The PDK used here is IHP SG13G2 with a modified .lib file: the timing, capacitance and power values were changed, while the .lef, .gds and wire RC files are unchanged. All results below are for the modified .lib, and differ from what the original PDK gives.

**config.mk**
```make
export PLATFORM = ihp-sg13g2
export DESIGN_NAME = mul_unit
export DESIGN_NICKNAME = d
export VERILOG_FILES = /design/src/rtl/mul_pkg.sv /design/src/rtl/mul_ctrl.sv /design/src/rtl/mul_unit.sv
export SDC_FILE = /design/constraint.sdc
export NUM_CORES = 1
export LEC_CHECK = 0
export BUFFER_PORTS_ARGS = -buffer_cell sg13g2_buf_2
export CAP_MARGIN = 10
export CORE_ASPECT_RATIO = 2
export CORE_MARGIN = 35
export CORE_UTILIZATION = 37
export DETAILED_ROUTE_END_ITERATION = 12
export GPL_TIMING_DRIVEN = 0
export HOLD_SLACK_MARGIN = 0.05
export LIB_FILES = /design/modified/sg13g2_stdcell_typ_1p20V_25C.lib
export MAX_ROUTING_LAYER = Metal4
export PLACE_DENSITY_LB_ADDON = 0.1
export RECOVER_POWER = 25
export SYNTH_ARGS = -nofsm -noshare
export SYNTH_HDL_FRONTEND = slang
export SYNTH_HIERARCHICAL = 1
export SYNTH_SLANG_ARGS = --single-unit
```
**constraint.sdc**
```tcl
create_clock -name clk -period 3.1 [get_ports clk]
set_clock_uncertainty 0.05 [all_clocks]
set_input_delay 0.62 -clock clk [delete_from_list [all_inputs] [get_ports clk]]
set_output_delay 0.62 -clock clk [all_outputs]
set_load 0.02 [all_outputs]
```
**src/rtl/mul_pkg.sv**
```systemverilog
// Shared types for the sequential multiplier: controller state encoding and a
// constant-width helper used to size the bit counter.
package mul_pkg;

  typedef enum logic [1:0] {
    IDLE = 2'd0,
    CALC = 2'd1,
    FIX  = 2'd2,
    DONE = 2'd3
  } mul_state_e;

  function automatic int clog2(input int value);
    int r;
    r = 0;
    for (int i = 0; i < 31; i++) begin
      if ((1 << i) < value) r = i + 1;
    end
    return r;
  endfunction

endpackage

```
**src/rtl/mul_ctrl.sv**
```systemverilog
// Controller for mul_unit: IDLE/CALC/FIX/DONE sequencing, the multiplier bit
// counter, and the capture/prep/shift/fix enables for the datapath.
module mul_ctrl
  import mul_pkg::*;
#(
  parameter int WIDTH = 32
) (
  input  logic       clk,
  input  logic       reset,
  input  logic       start,
  output logic       o_capture,
  output logic       o_prep,
  output logic       o_shift,
  output logic       o_fix,
  output logic       o_busy,
  output logic       o_done,
  output mul_state_e o_state
);

  localparam int CW = clog2(WIDTH);

  mul_state_e      r_state;
  logic [CW-1:0]   r_cnt;
  logic            r_prep;
  logic            r_busy;
  logic            r_done;
  logic            w_idle_or_done;

  assign w_idle_or_done = (r_state == IDLE) || (r_state == DONE);

  // The first CALC cycle converts the captured operands to magnitudes; the
  // WIDTH shift-add cycles follow with the counter running 0..WIDTH-1.
  always_ff @(posedge clk) begin
    if (!reset) begin
      r_state <= IDLE;
      r_cnt   <= '0;
      r_prep  <= 1'b0;
      r_busy  <= 1'b0;
      r_done  <= 1'b0;
    end else begin
      case (r_state)
        IDLE, DONE: begin
          r_done <= 1'b0;
          if (start) begin
            r_state <= CALC;
            r_cnt   <= '0;
            r_prep  <= 1'b1;
            r_busy  <= 1'b1;
          end else begin
            r_state <= IDLE;
            r_busy  <= 1'b0;
          end
        end
        CALC: begin
          if (r_prep) begin
            r_prep <= 1'b0;
          end else if (r_cnt == CW'(WIDTH - 1)) begin
            r_state <= FIX;
          end else begin
            r_cnt <= r_cnt + CW'(1);
          end
        end
        FIX: begin
          r_state <= DONE;
          r_busy  <= 1'b0;
          r_done  <= 1'b1;
        end
        default: r_state <= IDLE;
      endcase
    end
  end

  assign o_capture = w_idle_or_done && start;
  assign o_prep    = (r_state == CALC) && r_prep;
  assign o_shift   = (r_state == CALC) && !r_prep;
  assign o_fix     = (r_state == FIX);
  assign o_busy    = r_busy;
  assign o_done    = r_done;
  assign o_state   = r_state;

endmodule

```
**src/rtl/mul_unit.sv**
```systemverilog
// Radix-2 shift-add multiplier (MUL/UMULL/SMULL); defining MUL_ACCUM_EN adds
// the accumulate ports and the FIX-cycle adder (MLA/UMLAL/SMLAL).
module mul_unit
  import mul_pkg::*;
#(
  parameter int WIDTH = 32
) (
  input  logic             clk,
  input  logic             reset,
  input  logic             start,
  input  logic             op_signed,
  input  logic             op_long,
  input  logic [WIDTH-1:0] a,
  input  logic [WIDTH-1:0] b,
`ifdef MUL_ACCUM_EN
  input  logic [WIDTH-1:0] acc_hi,
  input  logic [WIDTH-1:0] acc_lo,
  input  logic             acc_en,
`endif
  output logic             busy,
  output logic             done,
  output logic [WIDTH-1:0] result_lo,
  output logic [WIDTH-1:0] result_hi,
  output logic             flag_n,
  output logic             flag_z,
  output mul_state_e       o_dbg_state
);

  localparam int W2 = 2 * WIDTH;

  logic             w_capture, w_prep, w_shift, w_fix;
  logic [WIDTH-1:0] r_a, r_b;
  logic             r_signed, r_long, r_neg;
  logic [W2-1:0]    r_mcand, r_prod;
  logic [WIDTH:0]   r_mplier;
  logic [WIDTH-1:0] r_res_lo, r_res_hi;
  logic             r_flag_n, r_flag_z;
  logic [WIDTH:0]   w_sext_a, w_sext_b, w_mag_a, w_mag_b;
  logic [W2-1:0]    w_prod_fixed, w_sum;
`ifdef MUL_ACCUM_EN
  logic [W2-1:0]    r_acc;
  logic             r_acc_en;
`endif

  mul_ctrl #(.WIDTH(WIDTH)) u_ctrl (
    .clk      (clk),
    .reset    (reset),
    .start    (start),
    .o_capture(w_capture),
    .o_prep   (w_prep),
    .o_shift  (w_shift),
    .o_fix    (w_fix),
    .o_busy   (busy),
    .o_done   (done),
    .o_state  (o_dbg_state)
  );

  // One extra bit keeps -2^(WIDTH-1) representable as a positive magnitude.
  assign w_sext_a = {r_signed & r_a[WIDTH-1], r_a};
  assign w_sext_b = {r_signed & r_b[WIDTH-1], r_b};
  assign w_mag_a  = w_sext_a[WIDTH] ? -w_sext_a : w_sext_a;
  assign w_mag_b  = w_sext_b[WIDTH] ? -w_sext_b : w_sext_b;

  assign w_prod_fixed = r_neg ? -r_prod : r_prod;
`ifdef MUL_ACCUM_EN
  assign w_sum = w_prod_fixed + (r_acc_en ? r_acc : '0);
`else
  assign w_sum = w_prod_fixed;
`endif

  always_ff @(posedge clk) begin
    if (!reset) begin
      r_a      <= '0;
      r_b      <= '0;
      r_signed <= 1'b0;
      r_long   <= 1'b0;
      r_neg    <= 1'b0;
      r_mcand  <= '0;
      r_mplier <= '0;
      r_prod   <= '0;
      r_res_lo <= '0;
      r_res_hi <= '0;
      r_flag_n <= 1'b0;
      r_flag_z <= 1'b1;
`ifdef MUL_ACCUM_EN
      r_acc    <= '0;
      r_acc_en <= 1'b0;
`endif
    end else begin
      if (w_capture) begin
        r_a      <= a;
        r_b      <= b;
        r_signed <= op_signed;
        r_long   <= op_long;
        r_prod   <= '0;
`ifdef MUL_ACCUM_EN
        r_acc    <= op_long ? {acc_hi, acc_lo}
                            : {{WIDTH{op_signed & acc_lo[WIDTH-1]}}, acc_lo};
        r_acc_en <= acc_en;
`endif
      end
      if (w_prep) begin
        r_mcand  <= W2'(w_mag_a);
        r_mplier <= w_mag_b;
        r_neg    <= r_signed & (r_a[WIDTH-1] ^ r_b[WIDTH-1]);
      end
      if (w_shift) begin
        if (r_mplier[0]) r_prod <= r_prod + r_mcand;
        r_mcand  <= r_mcand << 1;
        r_mplier <= r_mplier >> 1;
      end
      // Short ops report flags on the low word only.
      if (w_fix) begin
        r_res_lo <= w_sum[WIDTH-1:0];
        r_res_hi <= r_long ? w_sum[W2-1:WIDTH] : '0;
        r_flag_n <= r_long ? w_sum[W2-1] : w_sum[WIDTH-1];
        r_flag_z <= r_long ? (w_sum == '0) : (w_sum[WIDTH-1:0] == '0);
      end
    end
  end

  assign result_lo = r_res_lo;
  assign result_hi = r_res_hi;
  assign flag_n    = r_flag_n;
  assign flag_z    = r_flag_z;

endmodule

```
**ihp-sg13g2_excerpts/config.mk**
```make
# Excerpt of ihp-sg13g2/config.mk
# A value set with ?= is a default, which the design's own settings replace.
export DONT_USE_CELLS += \
sg13g2_lgcp_1 \
sg13g2_sighold \
sg13g2_slgcp_1 \
sg13g2_dfrbp_2
export MIN_ROUTING_LAYER    ?= Metal2
export MAX_ROUTING_LAYER    ?= Metal5
```
**ihp-sg13g2_excerpts/tech.lef**
```lef
# Excerpt of ihp-sg13g2/lef/sg13g2_tech.lef
LAYER Metal1
  TYPE ROUTING ;
  DIRECTION HORIZONTAL ;
  PITCH 0.42 ;
  WIDTH 0.16 ;
END Metal1
LAYER Metal2
  TYPE ROUTING ;
  DIRECTION VERTICAL ;
  PITCH 0.48 ;
  WIDTH 0.20 ;
END Metal2
LAYER Metal3
  TYPE ROUTING ;
  DIRECTION HORIZONTAL ;
  PITCH 0.42 ;
  WIDTH 0.20 ;
END Metal3
LAYER Metal4
  TYPE ROUTING ;
  DIRECTION VERTICAL ;
  PITCH 0.48 ;
  WIDTH 0.20 ;
END Metal4
LAYER Metal5
  TYPE ROUTING ;
  DIRECTION HORIZONTAL ;
  PITCH 0.42 ;
  WIDTH 0.20 ;
END Metal5
# Excerpt of ihp-sg13g2/lef/sg13g2_stdcell.lef
SITE CoreSite
  CLASS CORE ;
  SIZE 0.48 BY 3.78 ;
END CoreSite
```
**ihp-sg13g2_excerpts/setRC.tcl**
```tcl
# Excerpt of ihp-sg13g2/setRC.tcl
# Resistance in kohm and capacitance in pF, per um of wire. Final timing uses extracted values instead.
set_layer_rc -layer Metal2 -resistance 2.53519E-03 -capacitance 1.69121E-04
set_layer_rc -layer Metal3 -resistance 1.54329E-03 -capacitance 1.82832E-04
set_layer_rc -layer Metal4 -resistance 6.31424E-04 -capacitance 1.66454E-04
set_layer_rc -layer Metal5 -resistance 6.84051E-04 -capacitance 8.57431E-05
set_wire_rc -signal -resistance 2.07259E-03 -capacitance 1.73072E-04
set_wire_rc -clock -resistance 2.48603E-03 -capacitance 1.44812E-04
```
**ihp-sg13g2_excerpts/modified/cells.lib**
```liberty
/* modified .lib: these are not the original PDK's values */
/* An excerpt, not the whole library; the values are the modified ones that the flow read. It holds,
   for a selection of cell families, the type with the most instances after synthesis of run 1. It
   also covers part of the worst setup path after synthesis of run 1. Some of that path's arcs have
   their delay table, with only the index points near the path's slews and loads. Where several
   tables fit an arc's edges, the slowest sets its delay; tables that set no delay on this path are
   left out. Further tables are examples, with their first few index points only. Other cells,
   attributes and tables are omitted. */
/* /design/modified/sg13g2_stdcell_typ_1p20V_25C.lib (modified) */
library (sg13g2_stdcell_typ_1p20V_25C) {
  delay_model : table_lookup;
  capacitive_load_unit (1,pf);
  leakage_power_unit : "1pW";
  time_unit : "1ns";
  voltage_unit : "1V";
  input_threshold_pct_fall : 50;
  input_threshold_pct_rise : 50;
  nom_voltage : 1.2;
  output_threshold_pct_fall : 50;
  output_threshold_pct_rise : 50;
  slew_lower_threshold_pct_fall : 20;
  slew_lower_threshold_pct_rise : 20;
  slew_upper_threshold_pct_fall : 80;
  slew_upper_threshold_pct_rise : 80;
  power_lut_template (POWER_7x7ds1) {
    variable_1 : input_transition_time;
    variable_2 : total_output_net_capacitance;
  }
  lu_table_template (TIMING_DELAY_7x7ds1) {
    variable_1 : input_net_transition;
    variable_2 : total_output_net_capacitance;
  }
  power_lut_template (passive_POWER_7x1ds1) {
    variable_1 : input_transition_time;
  }
  cell (sg13g2_a21oi_1) {
    area : 9.072;
    cell_leakage_power : 241.546;
    pin (Y) {
      direction : "output";
      function : "!((A1*A2)+B1)";
      timing () {
        related_pin : "A1";
        timing_sense : negative_unate;
        timing_type : combinational;
        cell_rise (TIMING_DELAY_7x7ds1) {
          index_1 ("0.0186, 0.0966");
          index_2 ("0.001, 0.0234, 0.039");
          values ( \
            "0.0361209, 0.137601, 0.206927", \
            "0.0559388, 0.162595, 0.232247" \
          );
        }
      }
      internal_power () {
        related_pin : "B1";
        rise_power (POWER_7x7ds1) {
          index_1 ("0.0186, 0.0966");
          index_2 ("0.001, 0.0234");
          values ( \
            "0.00200635, 0.00240666", \
            "0.00195317, 0.00218401" \
          );
        }
      }
    }
    pin (A1) {
      direction : "input";
      capacitance : 0.00340573;
    }
    pin (A2) {
      direction : "input";
      capacitance : 0.00344592;
    }
    pin (B1) {
      direction : "input";
      capacitance : 0.00325247;
    }
  }
  cell (sg13g2_and2_1) {
    area : 9.072;
    cell_leakage_power : 202.287;
    pin (X) {
      direction : "output";
      function : "(A*B)";
      timing () {
        related_pin : "A";
        timing_sense : positive_unate;
        timing_type : combinational;
        cell_rise (TIMING_DELAY_7x7ds1) {
          index_1 ("0.0186, 0.0966");
          index_2 ("0.001, 0.0234");
          values ( \
            "0.0755791, 0.153993", \
            "0.112275, 0.191799" \
          );
        }
      }
    }
    pin (A) {
      direction : "input";
      capacitance : 0.00274596;
    }
    pin (B) {
      direction : "input";
      capacitance : 0.00273901;
    }
  }
  cell (sg13g2_buf_1) {
    area : 7.2576;
    cell_leakage_power : 243.801;
    pin (X) {
      direction : "output";
      function : "A";
    }
    pin (A) {
      direction : "input";
      capacitance : 0.00212759;
    }
  }
  cell (sg13g2_buf_4) {
    area : 14.5152;
    pin (X) {
      direction : "output";
      function : "A";
      timing () {
        related_pin : "A";
        timing_sense : positive_unate;
        timing_type : combinational;
        cell_fall (TIMING_DELAY_7x7ds1) {
          index_1 ("0.0186, 0.0966");
          index_2 ("0.001, 0.0936");
          values ( \
            "0.0455846, 0.0924516", \
            "0.0728869, 0.12049" \
          );
        }
      }
    }
    pin (A) {
      direction : "input";
      capacitance : 0.00348002;
    }
  }
  cell (sg13g2_dfrbpq_1) {
    area : 48.9888;
    cell_leakage_power : 975.086;
    pin (Q) {
      direction : "output";
      function : "IQ";
      timing () {
        related_pin : "CLK";
        timing_sense : non_unate;
        timing_type : rising_edge;
        cell_fall (TIMING_DELAY_7x7ds1) {
          index_1 ("0.0186, 0.0966");
          index_2 ("0.001, 0.0234, 0.039");
          values ( \
            "0.175885, 0.238395, 0.277853", \
            "0.218759, 0.281412, 0.321027" \
          );
        }
      }
    }
    pin (CLK) {
      direction : "input";
      capacitance : 0.00268659;
      internal_power () {
        rise_power (passive_POWER_7x1ds1) {
          index_1 ("0.0186, 0.0966");
          values ( \
            "0.00994212, 0.00959445" \
          );
        }
      }
    }
    pin (D) {
      direction : "input";
      capacitance : 0.00137703;
    }
    pin (RESET_B) {
      direction : "input";
      capacitance : 0.00493406;
    }
    ff (IQ,IQN) {
      clear : "RESET_B'";
      clocked_on : "CLK";
      next_state : "D";
    }
  }
  cell (sg13g2_inv_1) {
    area : 5.4432;
    cell_leakage_power : 163.808;
    pin (Y) {
      direction : "output";
      function : "!(A)";
      timing () {
        related_pin : "A";
        timing_sense : negative_unate;
        timing_type : combinational;
        cell_rise (TIMING_DELAY_7x7ds1) {
          index_1 ("0.0186, 0.0966, 0.174");
          index_2 ("0.001, 0.0234, 0.039");
          values ( \
            "0.0162461, 0.0670686, 0.101228", \
            "0.0314684, 0.100629, 0.13615", \
            "0.0390728, 0.127214, 0.166877" \
          );
        }
      }
    }
    pin (A) {
      direction : "input";
      capacitance : 0.00312552;
    }
  }
  cell (sg13g2_mux2_1) {
    area : 18.144;
    cell_leakage_power : 426.166;
    pin (X) {
      direction : "output";
      function : "(!S*A0)+(S*A1)";
      timing () {
        related_pin : "S";
        timing_sense : negative_unate;
        timing_type : combinational;
        when : "(A0 * !A1)";
        cell_fall (TIMING_DELAY_7x7ds1) {
          index_1 ("0.0186, 0.0966, 0.174");
          index_2 ("0.001, 0.0234, 0.039");
          values ( \
            "0.158012, 0.23334, 0.274525", \
            "0.196071, 0.271317, 0.31264", \
            "0.220323, 0.295434, 0.336928" \
          );
        }
      }
    }
    pin (A0) {
      direction : "input";
      capacitance : 0.00272494;
    }
    pin (A1) {
      direction : "input";
      capacitance : 0.00282692;
    }
    pin (S) {
      direction : "input";
      capacitance : 0.0049493;
    }
  }
  cell (sg13g2_nand2_1) {
    area : 7.2576;
    cell_leakage_power : 164.116;
    pin (Y) {
      direction : "output";
      function : "!(A*B)";
      timing () {
        related_pin : "B";
        timing_sense : negative_unate;
        timing_type : combinational;
        cell_rise (TIMING_DELAY_7x7ds1) {
          index_1 ("0.0186, 0.0966");
          index_2 ("0.001, 0.0234, 0.039");
          values ( \
            "0.030451, 0.103773, 0.153566", \
            "0.0600721, 0.153494, 0.204715" \
          );
        }
      }
    }
    pin (A) {
      direction : "input";
      capacitance : 0.00294365;
    }
    pin (B) {
      direction : "input";
      capacitance : 0.00303768;
    }
  }
  cell (sg13g2_nor2_1) {
    area : 7.2576;
    cell_leakage_power : 133.507;
    pin (Y) {
      direction : "output";
      function : "!(A+B)";
      internal_power () {
        related_pin : "B";
        rise_power (POWER_7x7ds1) {
          index_1 ("0.0186, 0.0966");
          index_2 ("0.001, 0.0234");
          values ( \
            "0.00218997, 0.00259958", \
            "0.00210819, 0.00235125" \
          );
        }
      }
    }
    pin (A) {
      direction : "input";
      capacitance : 0.00228051;
    }
    pin (B) {
      direction : "input";
      capacitance : 0.00218929;
    }
  }
  cell (sg13g2_nor4_1) {
    area : 10.8864;
    pin (Y) {
      direction : "output";
      function : "!(A+B+C+D)";
      timing () {
        related_pin : "D";
        timing_sense : negative_unate;
        timing_type : combinational;
        cell_rise (TIMING_DELAY_7x7ds1) {
          index_1 ("0.0186, 0.0966, 0.174");
          index_2 ("0.001, 0.0234");
          values ( \
            "0.0805491, 0.384973", \
            "0.108187, 0.413761", \
            "0.129653, 0.444386" \
          );
        }
      }
    }
    pin (A) {
      direction : "input";
      capacitance : 0.00224006;
    }
    pin (B) {
      direction : "input";
      capacitance : 0.00225225;
    }
    pin (C) {
      direction : "input";
      capacitance : 0.00222925;
    }
    pin (D) {
      direction : "input";
      capacitance : 0.00212444;
    }
  }
  cell (sg13g2_o21ai_1) {
    area : 9.072;
    cell_leakage_power : 265.944;
    pin (Y) {
      direction : "output";
      function : "!((A1+A2)*B1)";
      timing () {
        related_pin : "A1";
        timing_sense : negative_unate;
        timing_type : combinational;
        cell_rise (TIMING_DELAY_7x7ds1) {
          index_1 ("0.0186, 0.0966");
          index_2 ("0.001, 0.0234");
          values ( \
            "0.0608258, 0.203501", \
            "0.086767, 0.232989" \
          );
        }
      }
    }
    pin (A1) {
      direction : "input";
      capacitance : 0.00340527;
    }
    pin (A2) {
      direction : "input";
      capacitance : 0.00337401;
    }
    pin (B1) {
      direction : "input";
      capacitance : 0.00324173;
    }
  }
  cell (sg13g2_or2_1) {
    area : 9.072;
    cell_leakage_power : 234.386;
    pin (X) {
      direction : "output";
      function : "(A+B)";
    }
    pin (A) {
      direction : "input";
      capacitance : 0.00190094;
    }
    pin (B) {
      direction : "input";
      capacitance : 0.00176878;
    }
  }
  cell (sg13g2_or3_1) {
    area : 12.7008;
    pin (X) {
      direction : "output";
      function : "(A+B+C)";
      timing () {
        related_pin : "C";
        timing_sense : positive_unate;
        timing_type : combinational;
        cell_fall (TIMING_DELAY_7x7ds1) {
          index_1 ("0.0186, 0.0966, 0.174");
          index_2 ("0.001, 0.0234");
          values ( \
            "0.0923648, 0.153635", \
            "0.11587, 0.177674", \
            "0.134779, 0.197655" \
          );
        }
      }
    }
    pin (A) {
      direction : "input";
      capacitance : 0.00199756;
    }
    pin (B) {
      direction : "input";
      capacitance : 0.00194628;
    }
    pin (C) {
      direction : "input";
      capacitance : 0.00185037;
    }
  }
  cell (sg13g2_tiehi) {
    area : 7.2576;
    cell_leakage_power : 99.293;
    pin (L_HI) {
      direction : "output";
      function : "1";
    }
  }
  cell (sg13g2_xnor2_1) {
    area : 14.5152;
    cell_leakage_power : 280.464;
    pin (Y) {
      direction : "output";
      function : "!(A^B)";
      timing () {
        related_pin : "A";
        timing_sense : non_unate;
        timing_type : combinational;
        cell_rise (TIMING_DELAY_7x7ds1) {
          index_1 ("0.0186, 0.0966");
          index_2 ("0.001, 0.0234, 0.039");
          values ( \
            "0.0587478, 0.201328, 0.298455", \
            "0.0884928, 0.23607, 0.333589" \
          );
        }
      }
    }
    pin (A) {
      direction : "input";
      capacitance : 0.00624019;
    }
    pin (B) {
      direction : "input";
      capacitance : 0.00564802;
    }
  }
}
```
Results with the modified .lib:
**The excerpt's cells in the synthesized netlist of run 1**

Instances and area:

| cell | number | area of all instances (um^2) |
|---|---|---|
| nor2_1 | 418 | 3,033.7 |
| buf_1 | 331 | 2,402.3 |
| dfrbpq_1 | 303 | 14,843.6 |
| a21oi_1 | 292 | 2,649.0 |
| nand2_1 | 265 | 1,923.3 |
| o21ai_1 | 240 | 2,177.3 |
| xnor2_1 | 146 | 2,119.2 |
| inv_1 | 87 | 473.6 |
| and2_1 | 38 | 344.7 |
| or2_1 | 34 | 308.4 |
| nor4_1 | 17 | 185.1 |
| or3_1 | 10 | 127.0 |
| buf_4 | 7 | 101.6 |
| mux2_1 | 6 | 108.9 |
| tiehi | 2 | 14.5 |
| other types (22) | 574 | 6,443.5 |
| total | 2,770 | 37,255.7 |

**Worst setup path after synthesis of run 1, arc by arc**

No wires, ideal clock.

- Path kind: register -> register
- Clock arrival at the launching flip-flop: 0.0000 ns

Arc by arc:

| cell | arc | edges | slew at the input (ns) | fanout | load (pF) | cell delay (ns) | arrival at the output (ns) |
|---|---|---|---|---|---|---|---|
| dfrbpq_1 | CLK->Q | rise->fall | 0.0000 | 1 | 0.0158 | 0.2068 | 0.2068 |
| buf_16 | A->X | fall->fall | 0.0648 | 9 | 0.0276 | 0.0656 | 0.2724 |
| nor4_2 | A->Y | fall->rise | 0.0166 | 3 | 0.0082 | 0.1739 | 0.4463 |
| nand4_1 | D->Y | rise->fall | 0.1477 | 3 | 0.0084 | 0.2090 | 0.6554 |
| nor4_2 | D->Y | fall->rise | 0.1536 | 2 | 0.0081 | 0.1625 | 0.8179 |
| nand2b_2 | B->Y | rise->fall | 0.1624 | 3 | 0.0102 | 0.1000 | 0.9179 |
| nor3_2 | C->Y | fall->rise | 0.0760 | 2 | 0.0081 | 0.1085 | 1.0264 |
| nand2b_2 | B->Y | rise->fall | 0.1068 | 3 | 0.0064 | 0.0746 | 1.1010 |
| or4_1 | D->X | fall->fall | 0.0546 | 1 | 0.0033 | 0.1326 | 1.2336 |
| buf_4 | A->X | fall->fall | 0.0354 | 4 | 0.0123 | 0.0572 | 1.2908 |
| nor2_2 | B->Y | fall->rise | 0.0184 | 1 | 0.0030 | 0.0418 | 1.3326 |
| nand4_1 | A->Y | rise->fall | 0.0376 | 1 | 0.0033 | 0.0947 | 1.4272 |
| (+3 left out) | n/a | n/a | n/a | n/a | n/a | n/a | n/a |
| or3_1 | C->X | fall->fall | 0.0188 | 1 | 0.0033 | 0.0988 | 1.7890 |
| buf_4 | A->X | fall->fall | 0.0289 | 3 | 0.0079 | 0.0527 | 1.8417 |
| or3_1 | C->X | fall->fall | 0.0159 | 1 | 0.0033 | 0.0979 | 1.9396 |
| buf_4 | A->X | fall->fall | 0.0291 | 3 | 0.0079 | 0.0528 | 1.9923 |
| or3_1 | C->X | fall->fall | 0.0159 | 1 | 0.0033 | 0.0979 | 2.0903 |
| buf_4 | A->X | fall->fall | 0.0290 | 5 | 0.0160 | 0.0568 | 2.1471 |
| nand2_1 | B->Y | fall->rise | 0.0202 | 2 | 0.0107 | 0.0629 | 2.2100 |
| mux2_1 | S->X | rise->fall | 0.0698 | 1 | 0.0021 | 0.1865 | 2.3965 |
| nor4_1 | D->Y | fall->rise | 0.0389 | 1 | 0.0017 | 0.0976 | 2.4940 |
| nor2b_1 | B_N->Y | rise->rise | 0.1073 | 1 | 0.0032 | 0.1371 | 2.6312 |
| nand4_1 | C->Y | rise->fall | 0.0566 | 1 | 0.0029 | 0.1231 | 2.7543 |
| nand3_1 | C->Y | fall->rise | 0.0928 | 1 | 0.0014 | 0.0708 | 2.8251 |

- Data arrival time: 2.8251 ns
- Data required time: 2.9082 ns
- Setup slack: 0.0831 ns

Results with the modified .lib:
==> run_results.csv, run 1 <==
group,metric,value,unit
route,drt_drc_violations_left,0,
timing,max_slew_headroom,84.5,%
layout,layout_common_cells,"680 x sg13g2_buf_1, 412 x sg13g2_nor2_1, 303 x sg13g2_tiehi",
layout,n_fill_cell,6311,
clock_network,path_clk_slew,0.02,ns
pwr,p_leak,6130,nW
min_path,hold_path.class,"reg2reg",
yosys,yosysWarningCount,4,
timing,report.final.slew_viol_count,0,
place,detailedPlacementHpwl,92900,um
route,num_vias,21600,
route,antenna_violating_nets_post_route,0,
route,firstDrtPassIters,5,
place,routabilityCongestion,0.662,
critical_path,timing.critical_path.arrival,3.62,ns
route,route.detailed.wl_per_inst,31.9,um
yosys,synthCells,2770,
clock_network,worstSkewPairLatency,0.20,ns
floorplanning,die_h,519,um
run_status,run_status,"finished, violations left",
timing,fin_crit,3.61,ns
grt,track_usage,13.3,%
clock_network,clock_sink_count,303,
critical_path,highest_net_fanout_along_the_worst_path,5,
yosys,synth.ff_latch_count,303,
layout,num-nets-final,3632,
layout,final_common_cell,"sg13g2_buf_1",
yosys,synth_cell_area,37300,um^2
critical_path,register_to_register_path_setup_slack,-0.51,ns
timing,max_clock_freq,277,MHz
critical_path,cp_data_required_time,3.11,ns
layout,share_of_post_route_cells_with_drive_strength_above_1,6.34,%
pwr,power.density_cell_area,202,nW/um^2
floorplanning,initial_core_utilization,37.6,%
grt,grt.overflow.total,0,
floorplanning,taps,0,
floorplanning,std_cell_rows,117,
clock_network,clk_root_buffer_cell,"sg13g2_buf_16",
layout,num_antenna_cells,0,
clock_network,ctsLongestPathBuffers,3,
grt,grt_antenna_before_repair,0,
clock_network,cts_buffers,47,
critical_path,start_kind,"flop",
floorplanning,design.portCount,139,
timing,grt_setup_unrepaired,"yes",
timing,max_fanout_violation_count,0,
yosys,synth.yosys.seq_area_share,39.8,%
critical_path,timing.critical_path.slowest_stage_cell,"sg13g2_mux2_2",
layout,stdcell_area,45400,um^2
critical_path,worstSetupEndpointType,"flop",
timing,finalCritPeriodShare,116,%
run_status,violations,"setup timing",
timing,final.setup.worst_slack,-0.510,ns
place,io_buffer_count,138,
route,detail_route.iter0.violations,1815,
place,placedInstanceArea,42000,um^2
critical_path,worst-setup-path-type,"reg2reg",
flow_run,max_capacitance_violation_count,0,
timing,tightest_slew,0.388,ns
floorplanning,design.die.area,153000,um^2
clock_network,cts_tree,"done",
yosys,syn-mean-instance-area,13.5,um^2
floorplanning,core_area,99100,um^2
clock_network,clock_tree.htree_level_count,3,
pwr,vdd_ir_drop_max,0.00597,V
route,finalWirelength,114000,um
timing,report.final.hold_viol_count,0,
grt,pin_count_of_the_biggest_net_entering_global_routing,9,
grt,grt_pass1_wl,164000,um
yosys,synth.lib_cells_used.distinct,37,
floorplanning,floorplan.die.width,294,um
grt,grt_pass1_vias,20400,
timing,fin_setup_tns,-2.83,ns
critical_path,crit_path_max_incr_delay,0.24,ns
route,route.detailed.vias_per_inst,6.05,
layout,flow.area_growth_from_synthesis,21.9,%
timing,timing.final.setup_violations,11,
==> synth_stat cells <==
master	n	share of area [%]
sg13g2_nand3_1	41	1.0
sg13g2_buf_2	7	0.17
sg13g2_o21ai_1	240	5.8
sg13g2_buf_16	1	0.12
sg13g2_a22oi_1	80	2.3
sg13g2_inv_2	1	0.019
sg13g2_nand2b_1	102	2.5
sg13g2_inv_1	87	1.3
sg13g2_a221oi_1	18	0.70
sg13g2_a21oi_1	292	7.1
sg13g2_dfrbpq_1	303	40
sg13g2_nor4_2	7	0.41
sg13g2_and3_1	6	0.20
sg13g2_nor2_2	3	0.088
sg13g2_or2_1	34	0.83
sg13g2_mux2_1	6	0.29
sg13g2_nand2b_2	7	0.27
sg13g2_and2_1	38	0.93
sg13g2_xor2_1	72	2.8
sg13g2_buf_1	331	6.4
sg13g2_nor4_1	17	0.50
sg13g2_nand3b_1	17	0.58
sg13g2_or3_1	10	0.34
sg13g2_nand2_1	265	5.2
sg13g2_buf_8	2	0.13
sg13g2_xnor2_1	146	5.7
sg13g2_tiehi	2	0.039
sg13g2_buf_4	7	0.27
sg13g2_nor3_2	9	0.39
sg13g2_and4_1	4	0.16
sg13g2_nor3_1	108	2.6
sg13g2_or4_1	9	0.35
sg13g2_nand4_1	14	0.41
sg13g2_nor2b_2	1	0.034
sg13g2_nor2b_1	21	0.51
sg13g2_nor2_1	418	8.1
sg13g2_a21o_1	44	1.5
==> repair_timing <==
action,CTS,global route
pin swaps,13,53
setup buffers,100,69
gates resized for setup,18,53
setup endpoints to repair,24,34
hold endpoints to repair,0,0
hold buffers,0,0
==> worst max-delay path: cells and delay by family (launching register included) <==
family                 cells  cell delay (ns)
multiplexers               1             0.24
buffers and inverters     11             0.84
flip-flops                 1             0.20
AND/OR/NAND/NOR           18             2.13
==> metal layers <==
metal	vias up	routed length, um	global-route usage [%]
Metal4	0	10200	1.07
Metal1	10700	-	-
Metal5	-	0	-
Metal2	9852	62800	26.5
Metal3	1044	40800	12.4
==> kinds of logic after synthesis <==
family | synth area share [%]
other cells | 0.0390
xor+xnor | 8.49
flops | 39.8
simple gates | 25.4
compound gates | 17.5
buf+inv | 8.43
mux | 0.292
==> through the flow <==
step / worst slack, ns / std cells / util, % / hold WS [ns] / total power [mW]
floorplan: 0.0831 / 3071 / - / 0.241 / 5.35
global placement: -0.576 / 3209 / 41.0 / 0.256 / 5.56
detailed placement: -0.722 / 3383 / 42.3 / 0.256 / 5.62
CTS: -0.257 / 3533 / 45.5 / 0.243 / 9.17
global route: -0.767 / 3564 / 45.8 / 0.270 / 9.44
finish: -0.510 / 3564 / 45.8 / 0.266 / 9.17
==> power by group <==
part           total (mW)  switching, mW  internal, mW
logic               0.741          0.488         0.252
registers            4.91         0.0284          4.88
clock network        3.52           1.26          2.26
total                9.17           1.77          7.39
==> registers in the layout (all words and copies together), names as in the netlist, 2 cells and up <==
register	count
result_hi	32
r_a	32
result_lo	32
r_mcand	64
u_ctrl/r_cnt	5
r_b	32
r_prod	64
u_ctrl/o_state	2
r_mplier	32
==> final timing paths <==
check	startpoint	endpoint	depth (start not counted)
setup / recovery	r_prod[2]$_SDFF_PN0_	flag_z$_SDFFE_PN1P_	30
hold / removal	r_mplier[16]$_SDFFE_PN0P_	r_mplier[15]$_SDFFE_PN0P_	2
setup reg to reg	r_prod[2]$_SDFF_PN0_	flag_z$_SDFFE_PN1P_	30
hold reg to reg	r_mplier[16]$_SDFFE_PN0P_	r_mplier[15]$_SDFFE_PN0P_	2
==> area by class of cell <==
type                       instances  area, um^2  share of cell area (%)
tie                              303        2200                    4.84
buffer                           341        2630                    5.80
inverter                          88         479                    1.05
timing repair buffer             450        3550                    7.82
clock buffer                      49        2220                    4.89
clock inverter                     1        5.44                  0.0120
multi-input combinational       2029       19500                    42.9
sequential                       303       14800                    32.7
Power figures use the tool's default switching activity.
==> inputs of run 2 (changes only) <==
ABC_AREA = 1   (was default)
Results with the modified .lib:
==> run 2 against run 1 <==
  * The run still ends with setup timing unresolved
  * Non-clock buffer count is 45 lower
  * Fmax down 5.7%
  * Power rose by 9.5%
  * Utilization increased by 1.7 points
  * Wire length shrank 15%
  * Sequential share of layout area grew 1.1 points
  * Design area decreased by 3.2%
  * Die area is 5.6% lower
  * Critical path type unchanged
  * Largest power group unchanged
==> run_results.csv, run 2 <==
group,metric,value,unit
floorplanning,std_cell_rows,113,
floorplanning,die_h,503,um
critical_path,cp_data_required_time,3.10,ns
pwr,power.density_cell_area,228,nW/um^2
yosys,synthCells,2621,
min_path,worst_hold_path.num_cells,2,
floorplanning,initial_core_utilization,37.5,%
timing,fin_crit,3.83,ns
grt,grt_pass1_wl,140000,um
floorplanning,floorplan.die.width,287,um
route,antenna_violating_nets_post_route,0,
grt,track_usage,12.0,%
timing,max_clock_freq,261,MHz
timing,finalCritPeriodShare,124,%
timing,worst_hold_slack,0.248,ns
layout,final_common_cell,"sg13g2_buf_1",
critical_path,timing.critical_path.arrival,3.83,ns
floorplanning,taps,0,
layout,num-nets-final,3532,
timing,timing.final.setup_violations,44,
grt,grt.overflow.total,0,
layout,flow.area_growth_from_synthesis,26.6,%
clock_network,clock_sink_count,303,
yosys,synth_cell_area,34700,um^2
floorplanning,core_area,92500,um^2
yosys,ys_top_cells_by_count,"494 x sg13g2_nor2_1, 437 x sg13g2_inv_1, 350 x sg13g2_a21oi_1",
clock_network,worstSkewPairLatency,0.20,ns
yosys,synth.lib_cells_used.distinct,35,
yosys,synth_most_common_cell,"sg13g2_nor2_1",
place,detailedPlacementHpwl,78300,um
timing,final.setup.worst_slack,-0.730,ns
min_path,hold_path.class,"reg2reg",
pwr,vdd_ir_drop_max,0.0116,V
yosys,synth_comb_area_leader,"compound AO/OA/AOI/OAI gates",
critical_path,worstSetupEndpointType,"flop",
route,num_vias,19400,
place,routabilityCongestion,0.655,
critical_path,timing.critical_path.slowest_stage_cell,"sg13g2_dfrbpq_2",
yosys,synthTopCellsByArea,"sg13g2_dfrbpq_1 43%, sg13g2_nor2_1 10%, sg13g2_a21oi_1 9.1%, sg13g2_inv_1 6.9%, sg13g2_o21ai_1 4.9%",
grt,grt_pass1_vias,18200,
grt,pin_count_of_the_biggest_net_entering_global_routing,9,
layout,layout_common_cells,"580 x sg13g2_buf_1, 446 x sg13g2_nor2_1, 424 x sg13g2_inv_1",
critical_path,startpoint_of_the_worst_register_to_register_path,"r_prod[0]$_SDFF_PN0_",
yosys,synth.yosys.seq_area_share,42.8,%
route,finalWirelength,96800,um
route,drt_drc_violations_left,0,
critical_path,crit_path_max_incr_delay,0.24,ns
critical_path,timing.critical_path.to,"flag_z$_SDFFE_PN1P_",
yosys,synth.mux.area_fraction,0,%
clock_network,cts_tree,"done",
critical_path,highest_net_fanout_along_the_worst_path,5,
timing,fin_setup_tns,-10.04,ns
clock_network,hold_buffers,0,
floorplanning,design.die.area,144000,um^2
yosys,yosysWarningCount,4,
critical_path,start_kind,"flop",
timing,report.final.hold_viol_count,0,
min_path,hold_start,"u_ctrl/o_done$_SDFFE_PN0P_",
clock_network,clk_root_buffer_cell,"sg13g2_buf_16",
timing,tightest_slew,0.375,ns
timing,max_slew_headroom,85.0,%
place,placedInstanceArea,39000,um^2
flow_run,max_capacitance_violation_count,0,
route,detail_route.iter0.violations,1178,
clock_network,cts_buffers,47,
route,firstDrtPassIters,5,
timing,max_fanout_violation_count,0,
floorplanning,design.portCount,139,
grt,grt_antenna_before_repair,0,
critical_path,register_to_register_path_setup_slack,-0.73,ns
layout,final_util,47.5,%
yosys,synth.largest_area_cell,"sg13g2_dfrbpq_1",
route,route.detailed.vias_per_inst,5.60,
yosys,synth-main-ff-cell,"sg13g2_dfrbpq_1",
place,io_buffer_count,138,
pwr,p_leak,5620,nW
critical_path,origin_of_the_worst_setup_path,"r_prod[0]$_SDFF_PN0_",
clock_network,clock_tree.htree_level_count,3,
yosys,yosys.area_share.simple,17.7,%
clock_network,path_clk_slew,0.02,ns
run_status,violations,"setup timing",
critical_path,crit_reg_reg_endpoint,"flag_z$_SDFFE_PN1P_",
layout,num_antenna_cells,0,
timing,report.final.slew_viol_count,0,
yosys,yosysTopAreaCellShare,42.8,%
route,route.detailed.wl_per_inst,27.9,um
run_status,run_status,"finished, violations left",
yosys,synth.ff_latch_count,303,
layout,stdcell_area,44000,um^2
clock_network,ctsLongestPathBuffers,3,
critical_path,worst_r2r_path_depth,37,
layout,largestRegisters,"r_mcand (64), r_prod (64)",
yosys,syn-mean-instance-area,13.2,um^2
yosys,synth_compound_area_share,20.7,%
layout,share_of_post_route_cells_with_drive_strength_above_1,13.0,%
timing,grt_setup_unrepaired,"yes",
critical_path,worst-setup-path-type,"reg2reg",
yosys,post_synth_xor_area_fraction,5.27,%
[run 2: changes by cell type in the layout (fill, tap and decap cells not counted), sizes merged, moves of 45 or more]
cell and change:
buf -45, xor2 -59, nor2 +89, o21ai -54, a22oi +58, nand2b -102, a21oi +68, nor3 -84
nor2b +50, inv +355, nand2 -186
[run 2: through the flow]
step	cells	total power, mW	worst slack, ns
after floorplan	2922	5.92	-0.238
after global placement	3060	6.35	-1.29
after detailed placement	3170	6.49	-1.35
after CTS	3429	10.0	-0.944
after global routing	3464	10.4	-0.975
final	3464	10.0	-0.730
[run 2: where the power goes]
group	switching, mW	total (mW)	internal (mW)
Combinational	0.946	1.40	0.455
Sequential	0.0959	5.16	5.07
Clock	1.21	3.48	2.26
Total	2.25	10.0	7.78
[run 2: cell families after synthesis]
group | after synthesis
XOR/XNOR | 126
flip-flops | 303
buffers and inverters | 697
other | 2
AO/OA/AOI/OAI | 734
AND/OR/NAND/NOR | 759
[run 2: how the worst min path moves through the flow]
stage | endpoint
after global routing | u_ctrl/o_done$_SDFFE_PN0P_
after CTS | u_ctrl/o_done$_SDFFE_PN0P_
final | u_ctrl/o_done$_SDFFE_PN0P_
after global placement | u_ctrl/o_done$_SDFFE_PN0P_
after detailed placement | u_ctrl/o_done$_SDFFE_PN0P_
after floorplan | u_ctrl/r_prep$_SDFFE_PN0P_
[run 2: worst max-delay path: cells and delay by family, from the launching register on]
kind / cells / cell delay (ns)
AOI/OAI and AO/OA: 3 / 0.19
buffers and inverters: 10 / 0.63
DFF: 1 / 0.24
and+or+nand+nor: 24 / 2.57
[run 2: area by class of cell]
type	instances	area, um^2
multi-input cells	1619	15900
inverters	443	2490
tie cells	303	2200
plain buffers	251	2160
repair buffers	495	4120
fillers	5825	48500
clock inverters	1	5.44
clock buffers	49	2220
flip-flops and latches	303	14900
[run 2: repair_timing]
| action | 4_1_cts | 5_1_grt |
|---|---|---|
| gates resized for setup | 107 | 118 |
| setup buffers | 210 | 129 |
| setup endpoints to repair | 75 | 80 |
| pin swaps | 57 | 127 |
[run 2: per-layer routing]
metal   routed length, um  vias up  GRT usage, %
Metal5                  0        -             -
Metal2              55200     8651          24.7
Metal3              34000      733          10.8
Metal1                  -    10000             -
Metal4               7640        0         0.719
==> inputs of run 3 (changes only) <==
CORE_MARGIN = 20   (was 35)
REMOVE_ABC_BUFFERS = 1   (was default)
Results with the modified .lib:
==> run 3 against run 2 <==
  * The run still ends with setup timing unresolved
  * Wire length down 14%
  * Via count down 6.2%
  * Combinational power down 19%
  * Worst hold slack worse by 0.0055 ns
  * Register-to-register slack about the same
  * Non-clock buffer count down 227
  * Power down 2.2%
  * Critical path depth down 8
  * Utilization down 2.2 points
==> run_results.csv, run 3 (synthesis gave the netlist of run 2 again) <==
group,metric,value,unit
run_status,run_status,"finished, violations left",
run_status,violations,"setup timing",
critical_path,startpoint_of_the_worst_register_to_register_path,"r_a[1]$_SDFFE_PN0P_",
timing,max_fanout_violation_count,0,
clock_network,path_clk_slew,0.02,ns
critical_path,highest_net_fanout_along_the_worst_path,3,
timing,report.final.slew_viol_count,0,
route,route.detailed.wl_per_inst,25.8,um
critical_path,register_to_register_path_setup_slack,-0.72,ns
floorplanning,core_area,92300,um^2
grt,top_usage_layer,"Metal2",
critical_path,critical-path-top-delay-family,"simple AND/OR/NAND/NOR gates",
timing,grt_setup_unrepaired,"yes",
layout,largestRegisters,"r_mcand (64), r_prod (64)",
route,antenna_violating_nets_post_route,0,
pwr,p_switching,2.16,mW
critical_path,crit_path_max_incr_delay,0.21,ns
grt,grt_antenna_before_repair,0,
clock_network,ctsLongestPathBuffers,3,
clock_network,clock_sink_count,303,
timing,fin_setup_tns,-9.28,ns
timing,max_clock_freq,262,MHz
timing,tightest_slew,0.532,ns
floorplanning,taps,0,
route,finalWirelength,83500,um
grt,grt.overflow.total,0,
timing,timing.final.setup_violations,37,
layout,multiInputGateArea,15900,um^2
place,pre_cts_slack,-2.09,ns
floorplanning,design.portCount,139,
grt,use_metal2,24.2,%
critical_path,start_kind,"flop",
grt,global_route.usage.metal3,12.2,%
grt,grt_pass1_vias,17600,
place,routabilityCongestion,0.615,
critical_path,worst-setup-path-type,"reg2reg",
timing,max_slew_headroom,78.8,%
layout,num_antenna_cells,0,
timing,report.final.hold_viol_count,0,
layout,final_common_cell,"sg13g2_nor2_1",
layout,share_of_post_route_cells_with_drive_strength_above_1,13.2,%
floorplanning,die_h,473,um
pwr,vdd_ir_drop_max,0.00409,V
route,detail_route.iter0.violations,1077,
timing,finalCritPeriodShare,123,%
critical_path,buf_inv_on_cp,4,
pwr,p_leak,5770,nW
route,num_vias,18200,
critical_path,origin_of_the_worst_setup_path,"r_a[1]$_SDFFE_PN0P_",
layout,num-nets-final,3305,
grt,pin_count_of_the_biggest_net_entering_global_routing,9,
clock_network,clk_root_buffer_cell,"sg13g2_buf_16",
floorplanning,floorplan.die.width,257,um
critical_path,timing.critical_path.slowest_stage_cell,"sg13g2_dfrbpq_2",
clock_network,cts_tree,"done",
pwr,comb_power_share,11.6,%
place,io_buffer_count,138,
timing,final.setup.worst_slack,-0.718,ns
grt,grt_pass1_wl,124000,um
min_path,hold_start,"u_ctrl/o_done$_SDFFE_PN0P_",
layout,layout_common_cells,"447 x sg13g2_nor2_1, 424 x sg13g2_inv_1, 381 x sg13g2_buf_1",
flow_run,max_capacitance_violation_count,0,
layout,n_fill_cell,5866,
route,route.detailed.vias_per_inst,5.62,
floorplanning,design.die.area,121000,um^2
pwr,power.density_cell_area,235,nW/um^2
min_path,hold_path.class,"reg2reg",
grt,metal4_global_route_usage,0.412,%
timing,fin_crit,3.82,ns
layout,flow.area_growth_from_synthesis,20.4,%
clock_network,cts_buffers,47,
pwr,internal_power,7.65,mW
floorplanning,std_cell_rows,113,
layout,seq_area,14900,um^2
floorplanning,initial_core_utilization,37.6,%
grt,track_usage,12.3,%
pwr,pwr-share-clk,35.5,%
critical_path,timing.critical_path.arrival,3.82,ns
route,drt_drc_violations_left,0,
clock_network,worstSkewPairLatency,0.19,ns
pwr,switching_share,22.0,%
critical_path,worstSetupEndpointType,"flop",
place,detailedPlacementHpwl,64400,um
pwr,sequential_cell_fraction_of_total_power,52.9,%
critical_path,cp_data_required_time,3.10,ns
critical_path,worst_path_most_repeated_cell,"sg13g2_nor2b_2",
clock_network,clock_tree.htree_level_count,3,
route,firstDrtPassIters,5,
run 3: cell count changes in the layout (fill, tap and decap cells not counted), sizes merged:
cell | before | now
buf | 795 | 568
run 3: repair_timing:
action | in CTS | in global routing
endpoints found under the setup margin | 106 | 92
gates resized for setup | 65 | 145
hold buffers | 0 | 0
pin swaps | 51 | 104
setup buffers | 93 | 118
run 3: layer usage:
metal   wire [um]  vias to the layer above  part of all wire [%]
Metal1          -                     9553                     -
Metal2      46800                     8064                    56
Metal3      32000                      576                    38
Metal4       4690                        0                   5.6
Metal5          0                        -                     0
run 3: power groups by stage:
stage | Combinational (mW) | Sequential [mW] | Clock (mW)
finish | 1.14 | 5.19 | 3.48
global route | 1.29 | 5.21 | 3.67
CTS | 1.14 | 5.20 | 3.52
detailed placement | 1.11 | 5.22 | 0
global placement | 0.941 | 5.21 | 0
floorplan | 0.557 | 5.22 | 0
run 3: path summary, 6_finish.rpt:
| kind | to | cells after the start |
|---|---|---|
| hold / removal | u_ctrl/o_done$_SDFFE_PN0P_ | 2 |
| hold reg to reg | u_ctrl/o_done$_SDFFE_PN0P_ | 2 |
| setup reg to reg | r_mcand[31]$_SDFFE_PN0P_ | 29 |
| setup / recovery | r_mcand[31]$_SDFFE_PN0P_ | 29 |
run 3: layout make-up:
type,count,share of cell area (%)
Sequential cell,303,35.5
Timing Repair Buffer,519,9.85
Tie cell,303,5.26
Inverter,443,5.93
Clock inverter,1,0.0130
Clock buffer,49,5.32
Multi-Input combinational cell,1619,38.1
run 3: through the flow:
stage | hold slack, ns | util (%) | instance area [um^2] | instances | power, mW
final | 0.243 | 45.3 | 41800 | 3237 | 9.82
after global placement | 0.239 | 38.9 | 35900 | 2806 | 6.15
after floorplan | 0.246 | - | 34700 | 2668 | 5.78
after CTS | 0.247 | 43.9 | 40500 | 3131 | 9.86
after detailed placement | 0.239 | 40.4 | 37200 | 2988 | 6.33
after global routing | 0.274 | 45.3 | 41800 | 3237 | 10.2
run 3: worst min-delay path: cells and delay by family (launching register included):
kind / cells / cell delay (ns)
DFF: 1 / 0.19
buffers and inverters: 1 / 0.03
AOI/OAI and AO/OA: 1 / 0.03
